$ cat config.mk
export PLATFORM = asap7
export DESIGN_NAME = gbx_arbiter2
export DESIGN_NICKNAME = d
export VERILOG_FILES = /design/src/rtl/gbx_arbiter2.sv
export SDC_FILE = /design/constraint.sdc
export NUM_CORES = 1
export LEC_CHECK = 0
export BUFFER_PORTS_ARGS = -buffer_cell BUFx2_ASAP7_75t_R
export CAP_MARGIN = 20
export CORE_AREA = 2.5 2.5 15.8 16
export CORNER = TC
export DETAILED_ROUTE_END_ITERATION = 10
export DIE_AREA = 0 0 18.3 18.5
export PLACE_DENSITY = 0.72
export SLEW_MARGIN = 20
export SYNTH_ARGS = -nofsm -noshare
export SYNTH_HDL_FRONTEND = slang
export SYNTH_SLANG_ARGS = --single-unit
$ cat constraint.sdc
# times in ps, capacitances in fF
create_clock -name clk -period 556 [get_ports clk]
set_input_delay 139 -clock clk [delete_from_list [all_inputs] [get_ports clk]]
set_output_delay 139 -clock clk [all_outputs]
set_load 10 [all_outputs]
$ cat src/rtl/gbx_arbiter2.sv
// gbx_arbiter2: two-master round-robin GBX arbiter with in-order read response routing
module gbx_arbiter2 #(
  parameter int OUTSTANDING = 4
) (
  input  logic        clk,
  input  logic        reset,
  input  logic        m0_greqvalid,
  input  logic        m0_greqwrite,
  input  logic [31:0] m0_greqaddr,
  input  logic [3:0]  m0_greqlen,
  input  logic [15:0] m0_greqid,
  input  logic [1:0]  m0_greqsize,
  input  logic        m0_greqdvalid,
  input  logic [31:0] m0_greqdata,
  input  logic        m0_greqdlast,
  input  logic [15:0] m0_grequser,
  output logic        m0_greqready,
  output logic        m0_grspvalid,
  output logic [31:0] m0_grspdata,
  output logic        m0_grspwerr,
  output logic        m0_grsprerr,
  output logic [15:0] m0_grspid,
  output logic        m0_grsplast,
  output logic [15:0] m0_grspuser,
  input  logic        m0_grspready,
  input  logic        m1_greqvalid,
  input  logic        m1_greqwrite,
  input  logic [31:0] m1_greqaddr,
  input  logic [3:0]  m1_greqlen,
  input  logic [15:0] m1_greqid,
  input  logic [1:0]  m1_greqsize,
  input  logic        m1_greqdvalid,
  input  logic [31:0] m1_greqdata,
  input  logic        m1_greqdlast,
  input  logic [15:0] m1_grequser,
  output logic        m1_greqready,
  output logic        m1_grspvalid,
  output logic [31:0] m1_grspdata,
  output logic        m1_grspwerr,
  output logic        m1_grsprerr,
  output logic [15:0] m1_grspid,
  output logic        m1_grsplast,
  output logic [15:0] m1_grspuser,
  input  logic        m1_grspready,
  output logic        s_greqvalid,
  output logic        s_greqwrite,
  output logic [31:0] s_greqaddr,
  output logic [3:0]  s_greqlen,
  output logic [15:0] s_greqid,
  output logic [1:0]  s_greqsize,
  output logic        s_greqdvalid,
  output logic [31:0] s_greqdata,
  output logic        s_greqdlast,
  output logic [15:0] s_grequser,
  input  logic        s_greqready,
  input  logic        s_grspvalid,
  input  logic [31:0] s_grspdata,
  input  logic        s_grspwerr,
  input  logic        s_grsprerr,
  input  logic [15:0] s_grspid,
  input  logic        s_grsplast,
  input  logic [15:0] s_grspuser,
  output logic        s_grspready,
  output logic        err_orphan
);
  localparam int AW = $clog2(OUTSTANDING);
  localparam int CW = AW + 1;
  logic                   r_rr;
  logic                   r_lock;
  logic                   r_lidx;
  logic [OUTSTANDING-1:0] r_tag;
  logic [AW-1:0]          r_wp;
  logic [AW-1:0]          r_rp;
  logic [CW-1:0]          r_cnt;
  logic                   r_err;
  logic                   w_grant;
  logic                   w_gvalid;
  logic                   w_full;
  logic                   w_empty;
  logic                   w_acc;
  logic                   w_push;
  logic                   w_pop;
  logic                   w_head;
  // grant selection, request mux and response routing
  always_comb begin
    w_grant      = r_lock ? r_lidx : (m0_greqvalid & m1_greqvalid) ? r_rr : m1_greqvalid;
    w_gvalid     = w_grant ? m1_greqvalid : m0_greqvalid;
    w_full       = r_cnt == CW'(OUTSTANDING);
    w_empty      = r_cnt == '0;
    w_head       = r_tag[r_rp];
    s_greqvalid  = w_gvalid & ~w_full;
    s_greqwrite  = w_grant ? m1_greqwrite  : m0_greqwrite;
    s_greqaddr   = w_grant ? m1_greqaddr   : m0_greqaddr;
    s_greqlen    = w_grant ? m1_greqlen    : m0_greqlen;
    s_greqid     = w_grant ? m1_greqid     : m0_greqid;
    s_greqsize   = w_grant ? m1_greqsize   : m0_greqsize;
    s_greqdvalid = w_grant ? m1_greqdvalid : m0_greqdvalid;
    s_greqdata   = w_grant ? m1_greqdata   : m0_greqdata;
    s_greqdlast  = w_grant ? m1_greqdlast  : m0_greqdlast;
    s_grequser   = w_grant ? m1_grequser   : m0_grequser;
    m0_greqready = ~w_grant & m0_greqvalid & s_greqready & ~w_full;
    m1_greqready = w_grant & m1_greqvalid & s_greqready & ~w_full;
    w_acc        = s_greqvalid & s_greqready;
    w_push       = w_acc & ~s_greqwrite;
    m0_grspvalid = s_grspvalid & ~w_empty & ~w_head;
    m1_grspvalid = s_grspvalid & ~w_empty & w_head;
    s_grspready  = w_empty ? 1'b1 : w_head ? m1_grspready : m0_grspready;
    w_pop        = s_grspvalid & s_grspready & s_grsplast & ~w_empty;
    m0_grspdata  = s_grspdata;
    m0_grspwerr  = s_grspwerr;
    m0_grsprerr  = s_grsprerr;
    m0_grspid    = s_grspid;
    m0_grsplast  = s_grsplast;
    m0_grspuser  = s_grspuser;
    m1_grspdata  = s_grspdata;
    m1_grspwerr  = s_grspwerr;
    m1_grsprerr  = s_grsprerr;
    m1_grspid    = s_grspid;
    m1_grsplast  = s_grsplast;
    m1_grspuser  = s_grspuser;
    err_orphan   = r_err;
  end
  // round-robin pointer, stall lock, read-tag fifo and sticky orphan flag
  always_ff @(posedge clk) begin
    if (reset) begin
      r_rr   <= 1'b0;
      r_lock <= 1'b0;
      r_lidx <= 1'b0;
      r_wp   <= '0;
      r_rp   <= '0;
      r_cnt  <= '0;
      r_err  <= 1'b0;
    end else begin
      if (w_acc) begin
        r_rr   <= ~w_grant;
        r_lock <= 1'b0;
      end else if (s_greqvalid) begin
        r_lock <= 1'b1;
        r_lidx <= w_grant;
      end
      if (w_push) begin
        r_tag[r_wp] <= w_grant;
        r_wp        <= r_wp + 1'b1;
      end
      if (w_pop) r_rp <= r_rp + 1'b1;
      r_cnt <= r_cnt + CW'(w_push) - CW'(w_pop);
      if (s_grspvalid & w_empty) r_err <= 1'b1;
    end
  end
endmodule

# [Word level (Yosys, flattened, before mapping)]
# Cells that the tools add are included.
[totals] output_inout_bits=246 input_bits=285 regBits=15 word_cells=64
[classes] n_reduce_logical=5 addsub=4 magnitude_cmp=3 n_eq_ne=1 mux=19 n_bitwise=24
[op_table] cell="$mux 32" n=2
[op_table] cell="$mux 16" n=2
[op_table] cell="$and 1x1->1" n=17
[op_table] cell="$mux 1" n=10
[op_table] cell="$not 1->1" n=7
[op_table] cell="$lt 2x3->1 const B" n=2
[op_table] cell="$add 2x1->2 const B" n=2
[op_table] cell="$bwmux 4" n=1
[op_table] cell="$mux 4" n=1
[op_table] cell="$reduce_and 2->1" n=2
[op_table] cell="$add 3x1->3" n=1
[op_table] cell="$eq 3x3->1 const B" n=1
[op_table] cell="$logic_not 3->1" n=1
[op_table] cell="$sub 3x1->3" n=1
[op_table] cell="$bmux 1 s2" n=1
[op_table] cell="$demux 1 s2" n=1
[op_table] cell="$ge 2x1->1 const B" n=1
[op_table] cell="$mux 2" n=1
[op_table] cell="$reduce_or 2->1" n=1
[op_table] cell="$logic_and 1x1->1" n=1

# [Logic depth before layout (Yosys ltp)]
# Gate-level depths: netlist (run 1).
[depth] ltp_word=9 mapped_depth=11 depth_no_buf=10

# [Worst setup path before layout (run 1)]
# Ideal clock, no wire load.
[synth_timing] path_type="input-to-output" startpoint="in m0_greqvalid" endpoint="out s_greqdata[10]" arrival_ps=349.4 cell_stages=7 slack_ps=67.6 path_buffers=3 t_required_ps=417.0 cell_sequence="AND2x4 > OA22x2 > BUFx2 > BUFx2 > BUFx2 > AND2x2 > AO21x1"
[synth_via] elab_chain_len=4
[synth_rtl] element="start: declaration" line_no="7" text="input logic m0_greqvalid,"
[synth_rtl] element="$and 1x1->1" line_no="86" text="w_grant = r_lock ? r_lidx : (m0_greqvalid & m1_greqvalid) ? r_rr : m1_greqvalid;"
[synth_rtl] element="$mux 1 (2 in series)" line_no="86"
[synth_rtl] element="$mux 32" line_no="98" text="s_greqdata = w_grant ? m1_greqdata : m0_greqdata;"
[synth_rtl] element="end: declaration" line_no="52" text="output logic [31:0] s_greqdata,"
# Every way passes these cells.

# [Worst setup path after layout (run 1)]
[layout_timing] startpoint="in m1_greqvalid" endpoint="out s_greqaddr[4]"
[layout_via] elab_chain_len=4
[layout_rtl] element="start: declaration" line_no="26" text="input logic m1_greqvalid,"
[layout_rtl] element="$and 1x1->1" line_no="86"
[layout_rtl] element="$mux 1 (*) (2 in series)" line_no="86"
[layout_rtl] element="$mux 32 (*)" line_no="93" text="s_greqaddr = w_grant ? m1_greqaddr : m0_greqaddr;"
[layout_rtl] element="end: declaration" line_no="47" text="output logic [31:0] s_greqaddr,"
# Mark *: on every way between the ends. The rest lies on a longest branch, timed or not.

==> results of run 1 <==
-- synthesized netlist by cell type (2+ instances only) --
master	instances	area share
AO21x1_ASAP7_75t_R	112	0.22
AND2x2_ASAP7_75t_R	111	0.22
AND2x4_ASAP7_75t_R	2	0.0067
AO211x2_ASAP7_75t_R	2	0.011
AOI211x1_ASAP7_75t_R	2	0.0080
AOI21x1_ASAP7_75t_R	5	0.013
AND3x1_ASAP7_75t_R	8	0.016
AND4x1_ASAP7_75t_R	2	0.0047
NOR2x1_ASAP7_75t_R	3	0.0060
OA21x2_ASAP7_75t_R	6	0.014
NAND2x1_ASAP7_75t_R	8	0.016
OR5x1_ASAP7_75t_R	2	0.0053
INVx1_ASAP7_75t_R	13	0.013
BUFx2_ASAP7_75t_R	162	0.27
DFFHQNx1_ASAP7_75t_R	15	0.10
AND5x1_ASAP7_75t_R	2	0.0053
OR4x1_ASAP7_75t_R	2	0.0047
OR3x1_ASAP7_75t_R	6	0.012
XNOR2x2_ASAP7_75t_R	4	0.015
NAND3x1_ASAP7_75t_R	2	0.0074
-- cell type report --
cell class / instances / area [um^2] / share of cell area
multi-input cells: 285 / 26.7 / 0.442
flip-flops and latches: 15 / 4.37 / 0.0726
inverters: 14 / 0.627 / 0.0104
well taps: 98 / 2.86 / 0.0474
clock buffers: 4 / 0.744 / 0.0123
repair buffers: 336 / 25.0 / 0.415
-- power by group through the flow --
| stage | logic, mW | clock network, mW | registers (mW) |
|---|---|---|---|
| after detailed placement | 0.343 | 0 | 0.0477 |
| after CTS | 0.344 | 0.0396 | 0.0463 |
| after global placement | 0.343 | 0 | 0.0477 |
| after global routing | 0.351 | 0.0405 | 0.0466 |
| final | 0.341 | 0.0396 | 0.0463 |
| after floorplan | 0.332 | 0 | 0.0470 |
-- state kept, by name, indices dropped and copies added, names as in the netlist --
| register | cells |
|---|---|
| err_orphan | 1 |
| r_lock | 1 |
| r_cnt | 3 |
| r_rp | 2 |
| r_tag | 4 |
| r_lidx | 1 |
| r_rr | 1 |
| r_wp | 2 |
-- final timing paths --
| check | start | to | slack (ps) | cells after the start |
|---|---|---|---|---|
| max | m1_greqvalid | s_greqaddr[4] | -5 | 6 |
| max reg2reg | r_lock$_SDFFE_PP0P_ | r_cnt[2]$_SDFF_PP0_ | 155 | 11 |
| min | r_tag[0]$_DFFE_PP_ | r_tag[0]$_DFFE_PP_ | 54 | 1 |
| min reg2reg | r_tag[0]$_DFFE_PP_ | r_tag[0]$_DFFE_PP_ | 54 | 1 |
-- kinds of logic (layout without fill, tap and decap cells) --
kind of cell / Yosys count / after routing / synth area share
buf+inv: 177 / 354 / 0.289
xor+xnor: 4 / 4 / 0.0147
simple gates: 149 / 149 / 0.309
compound gates: 131 / 131 / 0.283
flops: 15 / 15 / 0.100
fa+ha+maj: 1 / 1 / 0.00468
-- per-stage QoR --
stage | hold WS (ps) | TNS [ps] | cell area (um^2)
2_1_floorplan | 50.4 | 0 | 43.6
5_1_grt | 55.6 | 0 | 60.3
6_report | 53.9 | -5.95 | 60.3
4_1_cts | 54.5 | 0 | 60.3
3_5_place_dp | 54.4 | 0 | 59.5
3_3_place_gp | 54.0 | 0 | 59.5
-- worst max-delay path, stage by stage --
cell and delay (ps):
BUFx2_ASAP7_75t_R 21, NAND2x1_ASAP7_75t_R 17, OAI22x1_ASAP7_75t_R 22, BUFx24_ASAP7_75t_R 36, AO21x1_ASAP7_75t_R 57, BUFx2_ASAP7_75t_R 38
-- routing by layer --
| metal | vias to the layer above | global-route usage |
|---|---|---|
| M1 | 1779 | - |
| M2 | 2109 | 0.108 |
| M3 | 504 | 0.102 |
| M4 | 302 | 0.105 |
| M5 | 70 | 0.0601 |
| M6 | 0 | 0.0185 |
| M7 | - | 0 |
==> impl_summary.md, run 1 <==
Layout
The library cell used most frequently in the layout, excluding fill and tap cells, is BUFx2_ASAP7_75t_R. After the flow finishes, the layout carries non-filler instances totaling 752. Relative to the synthesized area, the layout overhead comes to 38.2%. The library cells used most frequently in the layout, excluding fill and tap cells, are 332 x BUFx2_ASAP7_75t_R, 112 x AO21x1_ASAP7_75t_R, 111 x AND2x2_ASAP7_75t_R. Of the cells placed in the final design, the portion with a size suffix greater than 1 is 0.717. The layout filler cell count is 816. The number of antenna repair diodes is 0.

At the end of the flow the core is filled with cells to 0.344. The number of nets in the final layout is 941.

Pwr
The combinational fraction of design power is 0.799. The share of total power dissipated in sequential elements is 0.109. For this design the total switching power over the nets is 236 uW.

IR analysis of the VDD net gives a maximum drop of 1250 uV. Of the total power, the share spent switching nets is 0.554. For this design the ratio of total power to cell area is 7080 nW/um^2.

The clock power share is 0.093. Summed over all cells, the static leakage comes to 52.7 nW. Cell internal power was estimated by the tool at 190 uW. Power comes to 427 uW.

Clock tree
CTS built an H-tree with a depth of 1. The total of hold buffers inserted after clock tree synthesis is 0. Counting along the longest clock path gives a buffer depth of 2. The CTS root buffer is BUFx4_ASAP7_75t_R. The number of buffers added for setup after CTS is 0. The count of cells resized by post-cts repair is 0. CTS saw 15 sinks.

The TritonCTS clock tree is done. The clock transition time at the flip-flop clock pins of the worst setup and hold paths is 22 ps. Counting the buffers created by CTS gives 3. The worst-skew pair later-pin latency is 52 ps.

Logic synthesis
The mean instance size in the synthesized netlist is 0.0914 um^2. The number of distinct library cell variants in the gate-level netlist after synthesis is 28. Synthesis produced 477 cells. The sequential area share after synthesis is 0.100. For this run, the number of Yosys warnings is 1.

The register bit count reported by yosys is 15. In the synthesized netlist the dominant register cell turns out to be DFFHQNx1_ASAP7_75t_R. The number of nets handed over by synthesis was 763. The mapped netlist covers 43.6 um^2. The async set-reset flop share out of synthesis is 0.

Worst setup path
The category of the worst setup path launch point is a primary input. The critical path is of the primary input to output port type. For the worst setup path, the data required time is 417 ps. The critical path arrival is 422 ps. The largest fanout of any net on the critical path is 110. STA classifies the critical path endpoint as an output port.

STA
The portion of the clock cycle consumed by the worst path in the final layout is 1.01. In this run the tightest slew margin relative to its limit is 0.121. The slew of the pin with the lowest slew margin is 281 ps. The worst clock skew is 3.59 ps.

Derived from the worst setup path, the maximum achievable clock frequency is 1780 MHz. Setup violations remaining at the end of the flow were counted as 4. The final number of hold-violating endpoints is 0. The setup slack of the critical path after layout is -4.99 ps. Setup repair after global routing left no endpoint under its margin. The number of pins with negative max-slew slack in the final report is 0. For the finished layout, the period the worst path requires is 561 ps.

Floorplan
Pin placement for this block handled 531 I/O pins. The placeable core area is 175 um^2. The die covers 339 um^2. The initial cell density of the core is 0.249. The horizontal die dimension is 18.3 um.

The floorplan has 49 rows. Measured along the y axis, the die boundary spans 18.5 um.

Placed design
At the placement stage, the worst setup path has a slack of 53.2 ps. Routability-driven placement finished with a final weighted congestion of 0.572. Detailed placement finished with a half-perimeter wire length of 2050 um. The cell count after placement is 748. Port buffering added 332 buffers.

Run status
The final reports fail on setup timing. The run finished, with violations left.

GRT
The first global-routing pass estimated 3060 um of wire. The via count of the first global-routing pass is 4433. The combined global-route utilization of all metal layers is 0.0750. For this run the aggregate overflow at the end of global routing stands at 0. The largest net degree at the start of global routing is 111.

Flow run
The max capacitance violation total is 0.

Detailed routing
The M3 routed wirelength is 695 um. Using the TritonRoute via totals, the vias-per-cell ratio works out to 6.34. In this run the top signal layer used is M6. The routed length on M4 is 627 um. For this block, the initial DRC count from the detailed router was 118. Across all layers, the routed design uses 4764 vias.

The routed wirelength normalized by instance count is 3.04 um. The wire length after detailed routing is 2290 um. The number of nets with antenna violations after detailed routing is 0. The post-route M2 wirelength is 565 um. In the routed design, unresolved DRC markers number 0. The count of TritonRoute iterations in the first routing pass is 3.

Hold path
The worst min-delay path category is flip-flop to flip-flop.
No activity file was read; power rests on OpenSTA's default activity.
==> run 2, diff against run 1 <==
CORE_AREA = 2.5 2.5 15.7 15.9   (was 2.5 2.5 15.8 16)
DIE_AREA = 0 0 18.2 18.4   (was 0 0 18.3 18.5)
PLACE_DENSITY = 0.75   (was 0.72)
clock period = 490 ps   (was 556 ps; I/O delays follow)
==> run 2 against run 1 <==
  * Via count is 0.36% lower
  * Global-route usage is essentially flat
  * Critical path depth up 1
  * Power up 8.8%
  * Combinational power increased by 13%
  * The flow now finishes without violations
  * Largest power group unchanged
  * Sequential cell count is the same
  * First-iteration DRC count unchanged
  * Wire length increased by 0.61%
  * Register-to-register slack worse by 48 ps
  * Count of clock-buffer cells in the layout stayed put
==> impl_summary.md, run 2 (same netlist as run 1, synthesis figures left out) <==
Run status
The flow ran to the end, and the final reports show no timing, DRC or antenna violations.

Worst setup path
STA classifies the critical path endpoint as an output port. The worst reg2reg path endpoint is r_cnt[2]$_SDFF_PP0_. The critical path arrival came to 354 ps (-68 ps).

The reg-to-reg setup timing slack is 107 ps (-48 ps). The worst-path cell with the longest stage delay is BUFx2_ASAP7_75t_R. The most common cell type on the critical path is BUFx2_ASAP7_75t_R. Following the worst setup path forward leads to its endpoint at s_greqlen[3].

The startpoint of the most critical setup path is m0_greqvalid. The path depth of the worst reg2reg path is 10 (-1). The launching point of the worst reg2reg path is r_lock$_SDFFE_PP0P_. The type of the setup path with the least slack is primary input to output port. The delay of the slowest cell on the worst path is 36 ps (-20 ps). The data required time of the worst path was 368 ps (-49 ps). The largest fanout of any net on the critical path was 63 (-43%).

Walking the worst path, the cells encountered are BUFx2 -> AND2x4 -> OA22x2 -> BUFx10 -> AND2x2 -> AO21x1 -> BUFx2. STA classifies the critical path startpoint as a primary input.

Pwr
The internal power came to 198 uW (+4.0%). The clock power share is 0.052 (-0.041). The register share of total power is 0.113 (+0.004). The peak supply drop is 1160 uV (-6.9%).

The leakage power of the design came to 52.3 nW (-0.64%). The net switching fraction of the power is 0.574 (+0.0200). The switching component of the power is 267 uW (+13%).

The power per unit of standard cell area was 7730 nW/um^2 (+9.2%). The combinational fraction of design power is 0.834 (+0.035).

Layout
Compared with the post-synthesis result, the final layout area differs by 37.7%. The number of nets in the final layout is 944 (+0.32%). The largest registers in the layout are r_tag (4), r_cnt (3). The number of flip-flops in the largest register came to 4 (unchanged).

The top cell types in the final layout, fill and taps aside, are 333 x BUFx2_ASAP7_75t_R, 112 x AO21x1_ASAP7_75t_R, 111 x AND2x2_ASAP7_75t_R. The most frequent standard cell in the layout excluding fill and tap cells is BUFx2_ASAP7_75t_R. The layout filler cell count is 799 (-2.1%). The post-layout utilization of the core came to 0.353 (+0.00878). The final instance count without filler cells is 753 (+0.13%). r_tag holds more flip-flops than any other register. The share of cells above drive strength 1 is 0.718 (+0.00129). The number of antenna repair diodes is 0 (unchanged).

Clock tree
The count of cells resized by post-cts repair was 0 (unchanged). The total of hold buffers inserted after clock tree synthesis is 0 (unchanged). The number of sinks driven by the clock tree is 15 (unchanged). The worst-skew pair later-pin latency is 50 ps (-2 ps). The number of H-tree levels came to 1 (unchanged).

The CTS root buffer is BUFx4_ASAP7_75t_R. TritonCTS built the clock tree. The clock buffer count from CTS is 3 (unchanged). The maximum buffer depth of the clock tree is 2 (unchanged).

The clock transition time at the flip-flop clock pins of the worst setup and hold paths came to 18 ps (-4 ps). The number of buffers added for setup after CTS is 0 (unchanged).

GRT
The combined global-route utilization of all metal layers is 0.0749 (-0.000160). The wire length of the first global-routing pass is 3000 um (-2.0%). The largest net degree at the start of global routing was 64 (-42%). The overflow left after global routing is 0 (unchanged).

The via count of the first global-routing pass is 4366 (-1.5%).

Floorplan
The die boundary height is 18.4 um (-0.54%). The number of placement rows is 48 (-2.0%). The placeable core area is 170 um^2 (-2.8%). The initial cell density of the core is 0.256 (+0.00728). The number of top-level pins is 531 (unchanged). The horizontal die dimension is 18.2 um (-0.55%).

The area of the die is 335 um^2 (-1.1%).

STA
The worst clock skew is 2.32 ps (-1.27 ps). The final period demand of the worst path is 476 ps. The slew of the pin with the lowest slew margin was 121 ps (-160 ps).

The portion of the clock cycle consumed by the worst path in the final layout is 0.972. The total negative slack is 0 ps (+5.95 ps). The final number of hold-violating endpoints is 0 (unchanged). The number of pins with negative max-slew slack in the final report is 0 (unchanged).

Timing would allow up to 2100 MHz. The worst relative slew slack is 0.622 (+0.501). The number of endpoints failing setup at the final stage was 0 (-4).

Setup repair after global routing left no endpoint under its margin.

Detailed routing
The wire length after detailed routing came to 2300 um (+0.61%). The average via count per standard cell is 6.30 (-0.49%). The iteration-0 DRC count of the detailed router was 118 (unchanged).

The number of nets with antenna violations after detailed routing is 0 (unchanged). The count of TritonRoute iterations in the first routing pass is 4 (+1). The total vias in the final route came to 4747 (-0.36%). The DRC violation count after routing is 0 (unchanged). The routed wirelength normalized by instance count was 3.05 um (+0.48%).

Hold path
The worst hold path begins at r_tag[0]$_DFFE_PP_. The worst min-delay path category is flip-flop to flip-flop.

Placed design
The routability congestion estimate from global placement was 0.558 (-2.5%). The final HPWL from detailed placement is 2080 um (+1.6%). The count of buffers from port buffering is 332 (unchanged). The cell count after placement is 749 (+0.13%).

Flow run
The max capacitance violation total was 0 (unchanged).
## run 2: worst min path at each step
stage / cells after the start / to
after floorplan: 1 / r_tag[0]$_DFFE_PP_
after CTS: 1 / r_tag[0]$_DFFE_PP_
after global routing: 1 / r_tag[0]$_DFFE_PP_
after global placement: 1 / r_tag[0]$_DFFE_PP_
after detailed placement: 1 / r_tag[0]$_DFFE_PP_
final: 1 / r_tag[0]$_DFFE_PP_
## run 2: area by class of cell
type | instances | area [um^2] | share of cell area
clock buffer | 4 | 0.379 | 0.00631
inverter | 14 | 0.627 | 0.0104
multi-input combinational | 285 | 26.7 | 0.444
sequential | 15 | 4.37 | 0.0728
tap | 96 | 2.80 | 0.0466
timing repair buffer | 339 | 25.2 | 0.420
## run 2: worst max-delay path, delay by kind of cell
| family | cells | cell delay, ps |
|---|---|---|
| buffers and inverters | 3 | 94 |
| AND/OR/NAND/NOR | 2 | 58 |
| AO/OA/AOI/OAI | 2 | 57 |
## run 2: through the flow
| step | power, mW | area (um^2) | setup slack (ps) | hold WS, ps |
|---|---|---|---|---|
| 6_report | 0.464 | 60.1 | 13.8 | 53.2 |
| 4_1_cts | 0.468 | 60.1 | 24.2 | 53.3 |
| 5_1_grt | 0.478 | 60.1 | 6.08 | 54.9 |
| 3_3_place_gp | 0.443 | 59.7 | 26.7 | 52.2 |
| 3_5_place_dp | 0.444 | 59.7 | 25.6 | 53.3 |
| 2_1_floorplan | 0.430 | 43.6 | 34.6 | 50.4 |
## run 2: power groups by stage
stage / clock [mW] / combinational [mW] / sequential [mW]
after floorplan: 0 / 0.377 / 0.0533
after global routing: 0.0258 / 0.399 / 0.0530
after CTS: 0.0247 / 0.391 / 0.0526
final: 0.0243 / 0.387 / 0.0525
after global placement: 0 / 0.389 / 0.0540
after detailed placement: 0 / 0.390 / 0.0540
## run 2: metal layers
layer | global-route usage | vias to the layer above | routed length, um
M5 | 0.0526 | 92 | 307
M6 | 0.0215 | 2 | 60
M3 | 0.110 | 452 | 727
M2 | 0.105 | 2143 | 573
M1 | - | 1785 | -
M7 | 0 | - | 0
M4 | 0.103 | 273 | 630
==> run 3, diff against run 2 <==
PLACE_DENSITY = 0.77   (was 0.75)
==> run 3 against run 2 <==
  * First-iteration DRC count decreased by 32%
  * Maximum frequency increased by 0.40%
  * Core utilization about the same
  * Clock skew decreased by 0.44 ps
  * Critical path depth unchanged
  * Final cell count decreased by 0.13%
  * Wire length increased by 0.13%
  * Sequential share of layout area about the same
  * Combinational power about the same
  * Non-clock buffer count decreased by 1
  * Power increased by 0.60%
  * Die area unchanged
  * Critical path type unchanged
==> impl_summary.md, run 3 (same netlist as run 1, synthesis figures left out) <==
Layout
The library cells used most frequently in the layout, excluding fill and tap cells, are 333 x BUFx2_ASAP7_75t_R, 112 x AO21x1_ASAP7_75t_R, 111 x AND2x2_ASAP7_75t_R. The number of flip-flops in the largest register came to 4 (unchanged). Leaving out fill and tap cells, the most frequent cell in the layout is BUFx2_ASAP7_75t_R. The number of nets in the final layout is 943 (-0.11%). The largest registers in the layout are r_tag (4), r_cnt (3). The layout filler cell count is 815 (+2.0%).

The largest register by flop count is r_tag. The finished layout cell area is 60.1 um^2 (about the same). The share of cells above drive strength 1 was 0.718 (about the same). The synthesis-to-finish area growth is 37.8% (about the same).

The number of antenna repair diodes is 0 (unchanged).

Worst setup path
The critical path arrival was 352 ps (-2 ps). The worst setup path is launched from a primary input. The data required time of the worst path is 368 ps (about the same). The largest fanout of any net on the critical path is 64 (+1.6%).

The worst setup path is captured at an output port. The critical path in this run is classified as primary input to output port.

STA
The number of pins with negative max-slew slack in the final report is 0 (unchanged). The final number of hold-violating endpoints is 0 (unchanged). The number of endpoints failing setup at the final stage is 0 (unchanged). The slew of the pin with the lowest slew margin is 112 ps (-8.96 ps). The achievable clock frequency came to 2110 MHz (+0.40%). Setup repair after global routing left no endpoint under its margin. The portion of the clock cycle consumed by the worst path in the final layout was 0.968 (-0.00392). The worst relative slew slack is 0.650 (+0.0280).

The final period demand of the worst path is 474 ps (-1.92 ps). The worst clock skew is 1.88 ps (-0.441 ps). The total negative slack came to 0 ps (unchanged).

Clock tree
TritonCTS built the clock tree. The clock buffer count from CTS was 3 (unchanged). The clock transition time at the flip-flop clock pins of the worst setup and hold paths is 19 ps (about the same). The count of cells resized by post-cts repair came to 0 (unchanged).

The worst-skew pair later-pin latency came to 50 ps (about the same). The number of H-tree levels is 1 (unchanged). The total of hold buffers inserted after clock tree synthesis is 0 (unchanged). The maximum buffer depth of the clock tree was 2 (unchanged).

The number of buffers added for setup after CTS is 0 (unchanged). The number of sinks driven by the clock tree came to 15 (unchanged). The CTS root buffer is BUFx4_ASAP7_75t_R.

Detailed routing
The total vias in the final route was 4771 (+0.51%). The M3 routed wirelength was 707 um (-2.8%). The routed length on M4 is 639 um (+1.4%). The count of TritonRoute iterations in the first routing pass is 4 (unchanged). The iteration-0 DRC count of the detailed router is 80 (-32%).

The routed wirelength normalized by instance count is 3.06 um (+0.26%). The post-route M2 wirelength is 550 um (-4.0%). The DRC violation count after routing came to 0 (unchanged). The number of nets with antenna violations after detailed routing is 0 (unchanged). The average via count per standard cell is 6.34 (+0.64%). The wire length after detailed routing was 2300 um (+0.13%).

Floorplan
The initial cell density of the core is 0.256 (unchanged). The area of the die is 335 um^2 (unchanged). The number of top-level pins is 531 (unchanged). The die boundary height is 18.4 um (unchanged). The number of placement rows is 48 (unchanged). The placeable core area is 170 um^2 (unchanged).

The horizontal die dimension is 18.2 um (unchanged).

Pwr
The peak supply drop is 1090 uV (-5.9%). The total power of the final layout is 467 uW (+0.60%). The power per unit of standard cell area came to 7770 nW/um^2 (+0.55%). The leakage power of the design was 52.4 nW (+0.22%).

GRT
The via count of the first global-routing pass is 4553 (+4.3%). The combined global-route utilization of all metal layers came to 0.0751 (+0.000208). The largest net degree at the start of global routing is 65 (+1.6%). The wire length of the first global-routing pass was 3020 um (+0.60%). The overflow left after global routing came to 0 (unchanged).

Flow run
The max capacitance violation total came to 0 (unchanged).

Placed design
The count of buffers from port buffering is 332 (unchanged). The routability congestion estimate from global placement is 0.553 (-0.88%). The placed standard-cell area was 59.7 um^2 (about the same). The final HPWL from detailed placement is 2070 um (-0.37%).

Hold path
The worst min-delay path category is flip-flop to flip-flop.

Run status
The flow ran to the end, and the final reports show no timing, DRC or antenna violations.
run 3: cell type report:
type	instances	area [um^2]	area share
Timing Repair Buffer	338	25.3	0.420
Clock buffer	4	0.379	0.00631
Tap cell	96	2.80	0.0466
Inverter	14	0.627	0.0104
Sequential cell	15	4.37	0.0728
Multi-Input combinational cell	285	26.7	0.444
run 3: power breakdown:
group	switching (mW)	leakage, nW	internal [mW]
Clock	0.0124	0.426	0.0131
Sequential	0.00622	3.32	0.0465
Combinational	0.250	48.7	0.139
Total	0.269	52.4	0.198
run 3: layer usage:
| layer | up-vias | track usage |
|---|---|---|
| M7 | - | 0 |
| M6 | 4 | 0.0193 |
| M5 | 81 | 0.0623 |
| M4 | 311 | 0.103 |
| M3 | 476 | 0.107 |
| M2 | 2116 | 0.102 |
| M1 | 1783 | - |
run 3: worst max-delay path: stages:
cell and delay, ps:
BUFx2_ASAP7_75t_R 21, AND2x4_ASAP7_75t_R 22, OA22x2_ASAP7_75t_R 31, BUFx6f_ASAP7_75t_R 35, AND2x2_ASAP7_75t_R 39, AO21x1_ASAP7_75t_R 23, BUFx2_ASAP7_75t_R 36
run 3: worst paths after layout:
kind / startpoint / to / slack (ps) / cells past startpoint
setup reg to reg: r_lock$_SDFFE_PP0P_ / r_cnt[2]$_SDFF_PP0_ / 111 / 10
setup / recovery: m0_greqvalid / s_greqlen[3] / 16 / 7
hold reg to reg: r_tag[0]$_DFFE_PP_ / r_tag[0]$_DFFE_PP_ / 54 / 1
hold / removal: r_tag[0]$_DFFE_PP_ / r_tag[0]$_DFFE_PP_ / 54 / 1
run 3: per-stage QoR:
stage | cells | setup slack (ps) | hold slack [ps] | utilization
final | 752 | 15.7 | 54.2 | 0.353
after global routing | 752 | 10.3 | 56.0 | 0.353
after CTS | 752 | 22.2 | 54.0 | 0.353
after global placement | 748 | 23.3 | 53.8 | 0.351
after detailed placement | 748 | 22.5 | 53.4 | 0.351
after floorplan | 477 | 34.6 | 50.4 | -
